## src/rtl/eprisc_iobus_master.sv

```systemverilog
// CPU-side master for the epRISC I/O controller byte bus: one 32-bit command in,
// a SYNC/SETUP/SHIFT/HOLD bus frame out, and the four captured MISO bytes back.
module eprisc_iobus_master #(
  parameter int pClkDiv = 2
) (
  input  logic        iClk,
  input  logic        iRst,
  input  logic        iCmdValid,
  output logic        oCmdReady,
  input  logic [1:0]  iCmdTarget,
  input  logic [31:0] iCmdData,
  output logic        oRspValid,
  input  logic        iRspReady,
  output logic [31:0] oRspData,
  output logic        oRspErr,
  output logic        oBusy,
  output logic        oIrq,
  output logic        oBusClock,
  output logic [1:0]  oBusSelect,
  output logic [7:0]  oBusMOSI,
  input  logic [7:0]  iBusMISO,
  input  logic        iBusInterrupt
);

  localparam int PW = $clog2(pClkDiv) + 1;
  localparam logic [PW-1:0] H_LAST = PW'(pClkDiv - 1);
  localparam logic [PW-1:0] P_LAST = PW'(2 * pClkDiv - 1);

  typedef enum logic [2:0] {IDLE, SYNC, SETUP, SHIFT, HOLD, RESP} state_t;

  state_t      state, state_d;
  logic [PW-1:0] phase, phase_d;
  logic [2:0]  pulse, pulse_d;
  logic [1:0]  target, target_d;
  logic [31:0] data, data_d;
  logic        bus_clock_d;
  logic [1:0]  sel_d;
  logic [7:0]  mosi_d;
  logic [31:0] rsp_data_d;
  logic        rsp_err_d;
  logic [1:0]  next_byte;
  logic        irq_meta;

  assign next_byte = pulse[1:0] + 2'd1;
  assign oCmdReady = (state == IDLE);
  assign oRspValid = (state == RESP);
  assign oBusy     = (state != IDLE) && (state != RESP);

  // Every bus output is computed here for the following cycle and registered,
  // so oBusClock/oBusSelect/oBusMOSI never glitch.
  always_comb begin
    state_d     = state;
    phase_d     = phase;
    pulse_d     = pulse;
    target_d    = target;
    data_d      = data;
    bus_clock_d = oBusClock;
    sel_d       = oBusSelect;
    mosi_d      = oBusMOSI;
    rsp_data_d  = oRspData;
    rsp_err_d   = oRspErr;
    case (state)
      IDLE: begin
        if (iCmdValid) begin
          target_d   = iCmdTarget;
          data_d     = iCmdData;
          rsp_data_d = '0;
          phase_d    = '0;
          pulse_d    = '0;
          if (iCmdTarget == 2'd0) begin
            state_d   = RESP;
            rsp_err_d = 1'b1;
          end else begin
            state_d     = SYNC;
            rsp_err_d   = 1'b0;
            bus_clock_d = 1'b1;
          end
        end
      end
      SYNC: begin
        phase_d = phase + PW'(1);
        if (phase == H_LAST) bus_clock_d = 1'b0;
        if (phase == P_LAST) begin
          state_d = SETUP;
          phase_d = '0;
          sel_d   = target;
        end
      end
      SETUP: begin
        phase_d = phase + PW'(1);
        if (phase == H_LAST) begin
          state_d     = SHIFT;
          phase_d     = '0;
          bus_clock_d = 1'b1;
          mosi_d      = data[7:0];
        end
      end
      SHIFT: begin
        phase_d = phase + PW'(1);
        if (phase == H_LAST) bus_clock_d = 1'b0;
        if (phase == P_LAST) begin
          phase_d = '0;
          // Last low cycle of pulses 1..4: the controller has its MISO byte up.
          if (pulse < 3'd4) rsp_data_d[{pulse[1:0], 3'b000} +: 8] = iBusMISO;
          if (pulse == 3'd5) begin
            state_d = HOLD;
            sel_d   = 2'd0;
            mosi_d  = 8'd0;
          end else begin
            pulse_d     = pulse + 3'd1;
            bus_clock_d = 1'b1;
            if (pulse < 3'd3) mosi_d = data[{next_byte, 3'b000} +: 8];
          end
        end
      end
      HOLD: begin
        phase_d = phase + PW'(1);
        if (phase == H_LAST) state_d = RESP;
      end
      RESP: begin
        if (iRspReady) state_d = IDLE;
      end
      default: state_d = IDLE;
    endcase
  end

  always_ff @(posedge iClk) begin
    if (iRst) begin
      state      <= IDLE;
      phase      <= '0;
      pulse      <= '0;
      target     <= '0;
      data       <= '0;
      oBusClock  <= 1'b0;
      oBusSelect <= 2'd0;
      oBusMOSI   <= 8'd0;
      oRspData   <= '0;
      oRspErr    <= 1'b0;
    end else begin
      state      <= state_d;
      phase      <= phase_d;
      pulse      <= pulse_d;
      target     <= target_d;
      data       <= data_d;
      oBusClock  <= bus_clock_d;
      oBusSelect <= sel_d;
      oBusMOSI   <= mosi_d;
      oRspData   <= rsp_data_d;
      oRspErr    <= rsp_err_d;
    end
  end

  // Two-flop synchronizer for the controller's asynchronous interrupt.
  always_ff @(posedge iClk) begin
    if (iRst) begin
      irq_meta <= 1'b0;
      oIrq     <= 1'b0;
    end else begin
      irq_meta <= iBusInterrupt;
      oIrq     <= irq_meta;
    end
  end

endmodule

```

## config.mk

```make
export PLATFORM = ihp-sg13g2
export DESIGN_NAME = eprisc_iobus_master
export DESIGN_NICKNAME = d
export VERILOG_FILES = /design/src/rtl/eprisc_iobus_master.sv
export SDC_FILE = /design/constraint.sdc
export NUM_CORES = 1
export LEC_CHECK = 0
export BUFFER_PORTS_ARGS = -buffer_cell sg13g2_buf_2
export CAP_MARGIN = 25
export CORE_UTILIZATION = 30
export DETAILED_ROUTE_END_ITERATION = 8
export HOLD_SLACK_MARGIN = 0.02
export SLEW_MARGIN = 10
export SYNTH_ARGS = -nofsm -noshare
export SYNTH_HDL_FRONTEND = slang
export SYNTH_SLANG_ARGS = --single-unit
```

## constraint.sdc

```tcl
create_clock -name iClk -period 2.13 [get_ports iClk]
set_clock_uncertainty 0.1 [all_clocks]
set_input_delay 0.1065 -clock iClk [delete_from_list [all_inputs] [get_ports iClk]]
set_output_delay 0.1065 -clock iClk [all_outputs]
set_load 0.03 [all_outputs]
```

==> results of run 1 <==
==> through the flow <==
step | hold WS, ns | instances
2_1_floorplan | 0.09663 | 539
3_3_place_gp | 0.1501 | 638
3_5_place_dp | 0.1491 | 638
4_1_cts | 0.08753 | 708
5_1_grt | 0.1119 | 708
6_report | 0.09017 | 708
==> Yosys cell counts <==
master,number,share of area [%]
buf_1,28,2.6
buf_4,2,0.38
o21ai_1,26,3.1
nor3_1,2,0.24
nand3b_1,6,0.99
nand2b_1,7,0.83
nor2b_1,16,1.9
a22oi_1,41,5.8
buf_2,6,0.71
a221oi_1,1,0.19
and3_1,2,0.33
and2_1,3,0.35
dfrbpq_1,88,56
and4_1,1,0.19
nand3_1,7,0.83
nor4_2,2,0.57
inv_1,7,0.50
or3_1,1,0.17
nand4_1,5,0.71
nor2_1,42,4.0
a21o_1,5,0.83
nor3_2,2,0.43
nor2b_2,1,0.17
or2_1,4,0.47
nand2_1,79,7.5
a21oi_1,48,5.7
or4_1,1,0.19
tiehi,1,0.095
xor2_1,1,0.19
mux2_1,16,3.8
a21oi_2,1,0.19
==> flip-flops by register name, indices dropped and copies added, names as in the netlist, 2 cells and up <==
| name | count |
|---|---|
| data | 32 |
| target | 2 |
| oRspData | 32 |
| state | 3 |
| oBusMOSI | 8 |
| oBusSelect | 2 |
| pulse | 3 |
| phase | 2 |
==> layer usage <==
metal	vias to the layer above	global-route usage [%]
Metal4	0	0.03476
Metal2	1728	16.52
Metal1	2057	-
Metal3	57	8.698
Metal5	-	0
==> power groups by stage <==
stage	clock network [uW]	registers (uW)	logic, uW
6_report	1650	2450	622
5_1_grt	1740	2460	693
4_1_cts	1690	2450	621
3_5_place_dp	0	2470	564
3_3_place_gp	0	2460	553
2_1_floorplan	0	2450	400
==> worst min-delay path by stage <==
stage / startpoint / to / slack [ns] / depth (start not counted)
finish: iCmdValid / target[0]$_SDFFE_PP0P_ / 0.09 / 4
global route: iCmdValid / target[0]$_SDFFE_PP0P_ / 0.11 / 4
CTS: iCmdValid / target[0]$_SDFFE_PP0P_ / 0.09 / 4
detailed placement: irq_meta$_SDFF_PP0_ / oIrq$_SDFF_PP0_ / 0.15 / 1
global placement: irq_meta$_SDFF_PP0_ / oIrq$_SDFF_PP0_ / 0.15 / 1
floorplan: iBusInterrupt / irq_meta$_SDFF_PP0_ / 0.1 / 1
==> critical path: cells and delay by family (launching register included) <==
family          cells  cell delay [ns]
buf+inv             3             0.69
flops               1             0.23
simple gates        3             0.60
compound gates      1             0.08
==> final cells by class <==
type	count	area, um2	area share (%)
inverters	7	38.10	0.3560
flip-flops and latches	88	4311	40.28
clock inverters	8	43.55	0.4069
multi-input cells	320	3034	28.34
repair buffers	180	1889	17.65
tie cells	88	638.7	5.967
clock buffers	17	749.3	7.001
==> cell families (layout without fill, tap and decap cells) <==
kind of cell,Yosys count,after routing,share of synthesized area (%)
AOI/OAI and AO/OA,122,122,15.75
buffers and inverters,43,212,4.232
and+or+nand+nor,181,181,19.79
muxes,16,16,3.782
xor gates and xnor gates,1,1,0.1891
DFF,88,88,56.17
other,1,88,0.09456
==> placed cells by master, fill, tap and decap left out, drive strengths merged, types with 3 or more instances in the layout <==
cell type,synthesis,final
buf,36,152
dfrbpq,88,88
tiehi,1,88
nand2,79,79
a21oi,49,49
dlygate4sd3,0,45
nor2,42,42
a22oi,41,41
o21ai,26,26
nor2b,17,17
mux2,16,16
inv,7,15
nand2b,7,7
nand3,7,7
nand3b,6,6
nand4,5,5
a21o,5,5
or2,4,4
nor3,4,4
and2,3,3
==> timing repair <==
item / CTS / global route
hold endpoints to repair: 71 / 0
endpoints found under the setup margin: 0 / 0
hold buffers: 45 / 0
==> impl_metrics.ini, run 1 <==
[sta]
relSlewSlack_pct = 82.41
drv_fanout = 1
final-setup-viol-count = 0
period_minus_slack_ns = 1.836
drv_slew = 0
rsz0062_at_grt = false
tightest_slew_ns = 0.4411
post-route-period-util_pct = 86.19
final.setup.tns_ns = 0
max_freq_ghz = 0.5447
hold_violations = 0
finalWorstSetupSlack_ns = 0.2942

[final_layout]
num_antenna_cells = 0
drive_gt1_share_pct = 16.81
fillers = 1521
layout.nets = 749
stdcell_area_um2 = 10700
post-route-util_pct = 43.34
syn_to_final_growth_pct = 39.42

[setup_path]
path_cells = nor3_2 -> and2_1 -> buf_2 -> buf_1 -> nand2_1 -> a21oi_1 -> dlygate4sd3_1
endpoint = data[23]$_SDFFE_PP0P_
cp_max_fo = 8
cp-start-kind = flip-flop
crit_required_ns = 2.20
max_stage_delay_ns = 0.38
r2r-start = state[0]$_SDFFE_PP0P_
reg2reg_to = data[23]$_SDFFE_PP0P_
path_class = reg2reg
cp.arrival_ns = 1.91
crit_start = state[0]$_SDFFE_PP0P_
crit_path_end_kind = flip-flop
rr_worst_depth = 7
crit_slowest_cell = dlygate4sd3_1
r2r_slack_ns = 0.29

[logic_synthesis]
yosysSeqAreaShare_pct = 56.17
synth_area_per_cell_um2 = 16.98
synth.distinct_cells = 31
ys_warn_count = 1
synthCells = 452
yosys_register_bits = 88
synth_area_um2 = 7677

[power]
p_int_uw = 3779
pwr-share-seq_pct = 51.9
vdd_ir_drop_max_v = 0.01423
power.switching_uw = 939.0
leakagePower_uw = 0.9356
totalPowerFinal_uw = 4719
netSwitchingFraction_pct = 19.90
power_frac_comb_pct = 13.2
clock_power_share_pct = 35.0
power_density_nw_per_um2 = 440.9

[floorplan]
fp.dieW_um = 195.0
dieArea_um2 = 38010
tapCellCount = 0
ios = 95
dieHeight_um = 195.0
rows = 41
initial_core_util_pct = 31.08
fp.coreArea_um2 = 24700

[drt]
dr.pass1.iters = 4
wl_per_cell_um = 24.07
metal4_length_um = 334
vias = 3842
antenna_left = 0
dr_wl_metal3_um = 6841
drcViolationCount = 0
highest_layer = Metal4
wl_um = 17040
vias_per_cell = 5.427
drt_iter0_drc = 289
metal2Wirelength_um = 9863

[global_route]
antenna_found_initial = 0
grt_pass1_vias = 4034
grt_pass1_wl_um = 26740
grt_overflow_total = 0
grt_max_degree = 17
grt_use_total_pct = 6.090

[min_path]
hold_class = in2reg

[status]
violations = max-fanout violations
status = finished with violations

[clock_network]
cts_setup_buffers = 0
tritoncts = built
cts_resized = 0
cts_made_buffers = 17
clkLatencyLatePin_ns = 0.30
path_clk_slew_ns = 0.03
cts_sinks = 88
cts_buffer_depth = 2
clockRootBuffer = buf_8
htree_levels = 4

[job]
drv_cap = 0

[place]
pre_cts_slack_ns = 0.5014
place.gp.congestion = 0.4871
dp_hpwl_um = 13330
portBuffers = 94
place_area_um2 = 9175
Note: power is estimated with default switching activity, not from simulation.
==> run 2, diff against run 1 <==
BUFFER_PORTS_ARGS = default   (was -buffer_cell sg13g2_buf_2)
CORE_MARGIN = 20   (was default)
DONT_BUFFER_PORTS = 1   (was default)
==> impl_metrics.ini, run 2 (synthesis gave the netlist of run 1 again) <==
[floorplan]
ios = 95
dieArea_um2 = 39990
fp.coreArea_um2 = 24700
rows = 41
tapCellCount = 0
fp.dieW_um = 200.0
initial_core_util_pct = 31.08
dieHeight_um = 200.0

[place]
dp_hpwl_um = 12560
portBuffers = 0
place.gp.congestion = 0.4982

[global_route]
grt_pass1_wl_um = 25340
antenna_found_initial = 0
grt_pass1_vias = 3635
grt_overflow_total = 0
grt_use_total_pct = 5.720
grt_max_degree = 89

[sta]
drv_fanout = 1
final-setup-viol-count = 0
hold_ws_ns = 0.04774
relSlewSlack_pct = 81.94
hold_violations = 0
max_freq_ghz = 0.5348
rsz0062_at_grt = false
post-route-period-util_pct = 87.79
period_minus_slack_ns = 1.870
tightest_slew_ns = 0.4529
drv_slew = 0
final.setup.tns_ns = 0

[clock_network]
cts_sinks = 88
htree_levels = 4
path_clk_slew_ns = 0.03
clkLatencyLatePin_ns = 0.30
cts_buffer_depth = 2
clockRootBuffer = buf_8
tritoncts = built
cts_made_buffers = 17

[power]
totalPowerFinal_uw = 4707
power_density_nw_per_um2 = 473.4
vdd_ir_drop_max_v = 0.004896
leakagePower_uw = 0.9829

[min_path]
hold_class = in2reg
hold_start = iCmdValid

[setup_path]
cp.arrival_ns = 1.95
reg2reg_to = data[29]$_SDFFE_PP0P_
endpoint = data[29]$_SDFFE_PP0P_
r2r_slack_ns = 0.26
path_class = reg2reg
crit_required_ns = 2.21
r2r-start = state[1]$_SDFFE_PP0P_
cp-start-kind = flip-flop
cp_max_fo = 8
rr_worst_depth = 8
crit_path_end_kind = flip-flop
crit_start = state[1]$_SDFFE_PP0P_

[drt]
wl_um = 17690
drcViolationCount = 0
dr.pass1.iters = 5
antenna_left = 0
wl_per_cell_um = 28.43
drt_iter0_drc = 229
vias = 3746
vias_per_cell = 6.023

[status]
status = finished with violations
violations = max-fanout violations

[final_layout]
layout.nets = 663
reg_top3 = data x32, oRspData x32, oBusMOSI x8
num_antenna_cells = 0
final_cell_mix = 88 x dfrbpq_1, 88 x tiehi, 79 x nand2_1
drive_gt1_share_pct = 3.859
syn_to_final_growth_pct = 29.52

[job]
drv_cap = 0
## run 2: report_power, final
group | internal [uW] | switching [uW] | total (uW)
Clock | 1130 | 520 | 1660
Combinational | 229 | 367 | 596
Sequential | 2400 | 58.6 | 2460
Total | 3760 | 946 | 4710
## run 2: critical path, stage by stage (launching register included)
cell and delay, ns:
dfrbpq_1 0.23, buf_1 0.17, nor3_2 0.15, and2_1 0.23, buf_1 0.19, buf_1 0.16, nand2_1 0.08, a21oi_1 0.06
dlygate4sd3_1 0.38
## run 2: cell type report
class / count / area [um2]
Timing Repair Buffer: 94 / 1129
Inverter: 7 / 38.10
Tie cell: 88 / 638.7
Fill cell: 1490 / 14750
Clock buffer: 17 / 749.3
Multi-Input combinational cell: 320 / 3034
Clock inverter: 8 / 43.55
Sequential cell: 88 / 4311
## run 2: per-stage QoR
step	setup slack, ns	instances	utilization (%)	cell area [um2]
floorplan	0.8421	539	-	8308
global placement	0.5998	533	33.37	8241
detailed placement	0.5106	533	33.37	8241
CTS	0.006451	607	39.82	9834
global route	0.1704	622	40.26	9943
finish	0.2600	622	40.26	9943
## run 2: layer usage
layer | routed length (um) | global-route usage (%) | vias to the layer above
Metal1 | - | - | 1887
Metal2 | 9961 | 15.69 | 1757
Metal3 | 7034 | 7.977 | 100
Metal4 | 673 | 0.1008 | 2
Metal5 | 18 | 0 | -
## run 2: worst min path at each step
stage                       endpoint  slack [ns]  depth (start not counted)
6_report       data[11]$_SDFFE_PP0P_        0.05                          3
5_1_grt        data[11]$_SDFFE_PP0P_        0.05                          3
2_1_floorplan    irq_meta$_SDFF_PP0_         0.1                          1
3_5_place_dp     irq_meta$_SDFF_PP0_         0.1                          1
4_1_cts        data[11]$_SDFFE_PP0P_        0.06                          3
3_3_place_gp     irq_meta$_SDFF_PP0_         0.1                          1
## run 2: what timing repair did
action                    in CTS  in global routing
hold buffers                  49                  0
gates resized for setup        0                  0
hold endpoints to repair      88                  0
setup buffers                  0                  0
==> run 3, diff against run 2 <==
GPL_TIMING_DRIVEN = 0   (was default)
==> impl_metrics.ini, run 3 (synthesis gave the netlist of run 1 again) <==
[status]
status = finished with violations
violations = max-fanout violations

[drt]
vias = 3844
vias_per_cell = 6.016
dr.pass1.iters = 4
drcViolationCount = 0
antenna_left = 0
drt_iter0_drc = 352
wl_um = 18330
wl_per_cell_um = 28.69

[floorplan]
dieHeight_um = 200.0
dieArea_um2 = 39990
fp.dieW_um = 200.0
fp.coreArea_um2 = 24700
tapCellCount = 0
rows = 41
initial_core_util_pct = 31.08
ios = 95

[setup_path]
r2r_slack_ns = 0.26
cp_max_fo = 8
crit_start = state[2]$_SDFFE_PP0P_
path_class = reg2reg
crit_required_ns = 2.19
cp-start-kind = flip-flop
cp.arrival_ns = 1.93
reg2reg_to = data[31]$_SDFFE_PP0P_
endpoint = data[31]$_SDFFE_PP0P_
crit_path_end_kind = flip-flop
r2r-start = state[2]$_SDFFE_PP0P_
rr_worst_depth = 9

[min_path]
hold_class = in2reg

[sta]
tightest_slew_ns = 0.4513
drv_slew = 0
period_minus_slack_ns = 1.866
post-route-period-util_pct = 87.58
final.setup.tns_ns = 0
max_freq_ghz = 0.5360
drv_fanout = 1
relSlewSlack_pct = 82.00
final-setup-viol-count = 0
rsz0062_at_grt = false
hold_violations = 0

[final_layout]
fillers = 1495
layout.nets = 680
syn_to_final_growth_pct = 30.84
num_antenna_cells = 0
final_cell_mix = 88 x dfrbpq_1, 88 x tiehi, 79 x nand2_1
drive_gt1_share_pct = 4.851
regArea_um2 = 4311
reg_top3 = data x32, oRspData x32, oBusMOSI x8
multi_input_area_um2 = 3034
stdcell_area_um2 = 10040
post-route-util_pct = 40.67

[place]
place_area_um2 = 8533
place.gp.congestion = 0.4943
portBuffers = 0
dp_hpwl_um = 14560

[power]
power.switching_uw = 946.9
pwr-share-seq_pct = 52.0
power_density_nw_per_um2 = 468.9
netSwitchingFraction_pct = 20.10
power_frac_comb_pct = 13.1
p_int_uw = 3762
leakagePower_uw = 0.9739
clock_power_share_pct = 34.9
vdd_ir_drop_max_v = 0.005833

[clock_network]
clockRootBuffer = buf_8
tritoncts = built
cts_setup_buffers = 0
cts_made_buffers = 17
cts_resized = 0
clkLatencyLatePin_ns = 0.30
cts_buffer_depth = 2
htree_levels = 4
cts_sinks = 88
path_clk_slew_ns = 0.03

[global_route]
globalRoutemetal3Util_pct = 8.822
busiest_layer = Metal2
grt_max_degree = 17
grt_use_total_pct = 6.256
metal2_usage_pct = 17.15
grt_util_metal4_pct = 0
grt_pass1_wl_um = 27400
antenna_found_initial = 0
grt_pass1_vias = 3875
grt_overflow_total = 0

[job]
drv_cap = 0
## run 3: changes by cell type in the layout (fill, tap and decap cells not counted), sizes merged
cell | before | now
dlygate4sd3 | 49 | 44
buf | 62 | 84
## run 3: layout make-up
cell class,count,share of cell area (%)
Tie cell,88,6.358
Clock buffer,17,7.460
Timing Repair Buffer,75,9.393
Multi-Input combinational cell,320,30.20
Inverter,7,0.3793
Sequential cell,88,42.92
Clock inverter,8,0.4335
Buffer,36,2.854
## run 3: per-stage QoR
stage	cells	worst slack (ns)	power (uW)	hold slack [ns]
floorplan	539	0.8421	2851	0.09663
global placement	539	0.5057	2971	0.09760
detailed placement	570	0.2619	3020	0.09789
CTS	639	0.2333	4736	0.03679
global route	639	0.09558	4878	0.05739
finish	639	0.2645	4710	0.04243
## run 3: critical path, stage by stage, from the launching register on
cell and delay [ns]:
dfrbpq_1 0.17, buf_4 0.07, buf_1 0.14, nor3_2 0.39, and2_1 0.18, buf_1 0.17
buf_1 0.14, buf_1 0.19, nand2_1 0.10, a21oi_1 0.08
## run 3: power groups by stage
| stage | clock [uW] | combinational [uW] | sequential [uW] |
|---|---|---|---|
| floorplan | 0 | 400 | 2450 |
| global placement | 0 | 504 | 2470 |
| detailed placement | 0 | 551 | 2470 |
| CTS | 1670 | 613 | 2450 |
| global route | 1730 | 689 | 2460 |
| finish | 1650 | 618 | 2450 |
## run 3: worst min-delay path by stage
stage	startpoint	endpoint	slack (ns)	depth (start not counted)
6_report	iCmdValid	oRspErr$_SDFFE_PP0P_	0.04	3
5_1_grt	iCmdValid	data[0]$_SDFFE_PP0P_	0.06	3
4_1_cts	iCmdValid	oRspErr$_SDFFE_PP0P_	0.04	3
3_5_place_dp	iBusInterrupt	irq_meta$_SDFF_PP0_	0.1	1
3_3_place_gp	iBusInterrupt	irq_meta$_SDFF_PP0_	0.1	1
2_1_floorplan	iBusInterrupt	irq_meta$_SDFF_PP0_	0.1	1
## run 3: what timing repair did
action                                  CTS  global route
endpoints found under the hold margin    71             0
hold buffers                             44             0
endpoints found under the setup margin    0             0
## run 3: routing by layer
metal   routed length, um  part of all wire (%)
Metal5                  0                     0
Metal4                851                   4.6
Metal3               7042                    38
Metal2              10440                    57
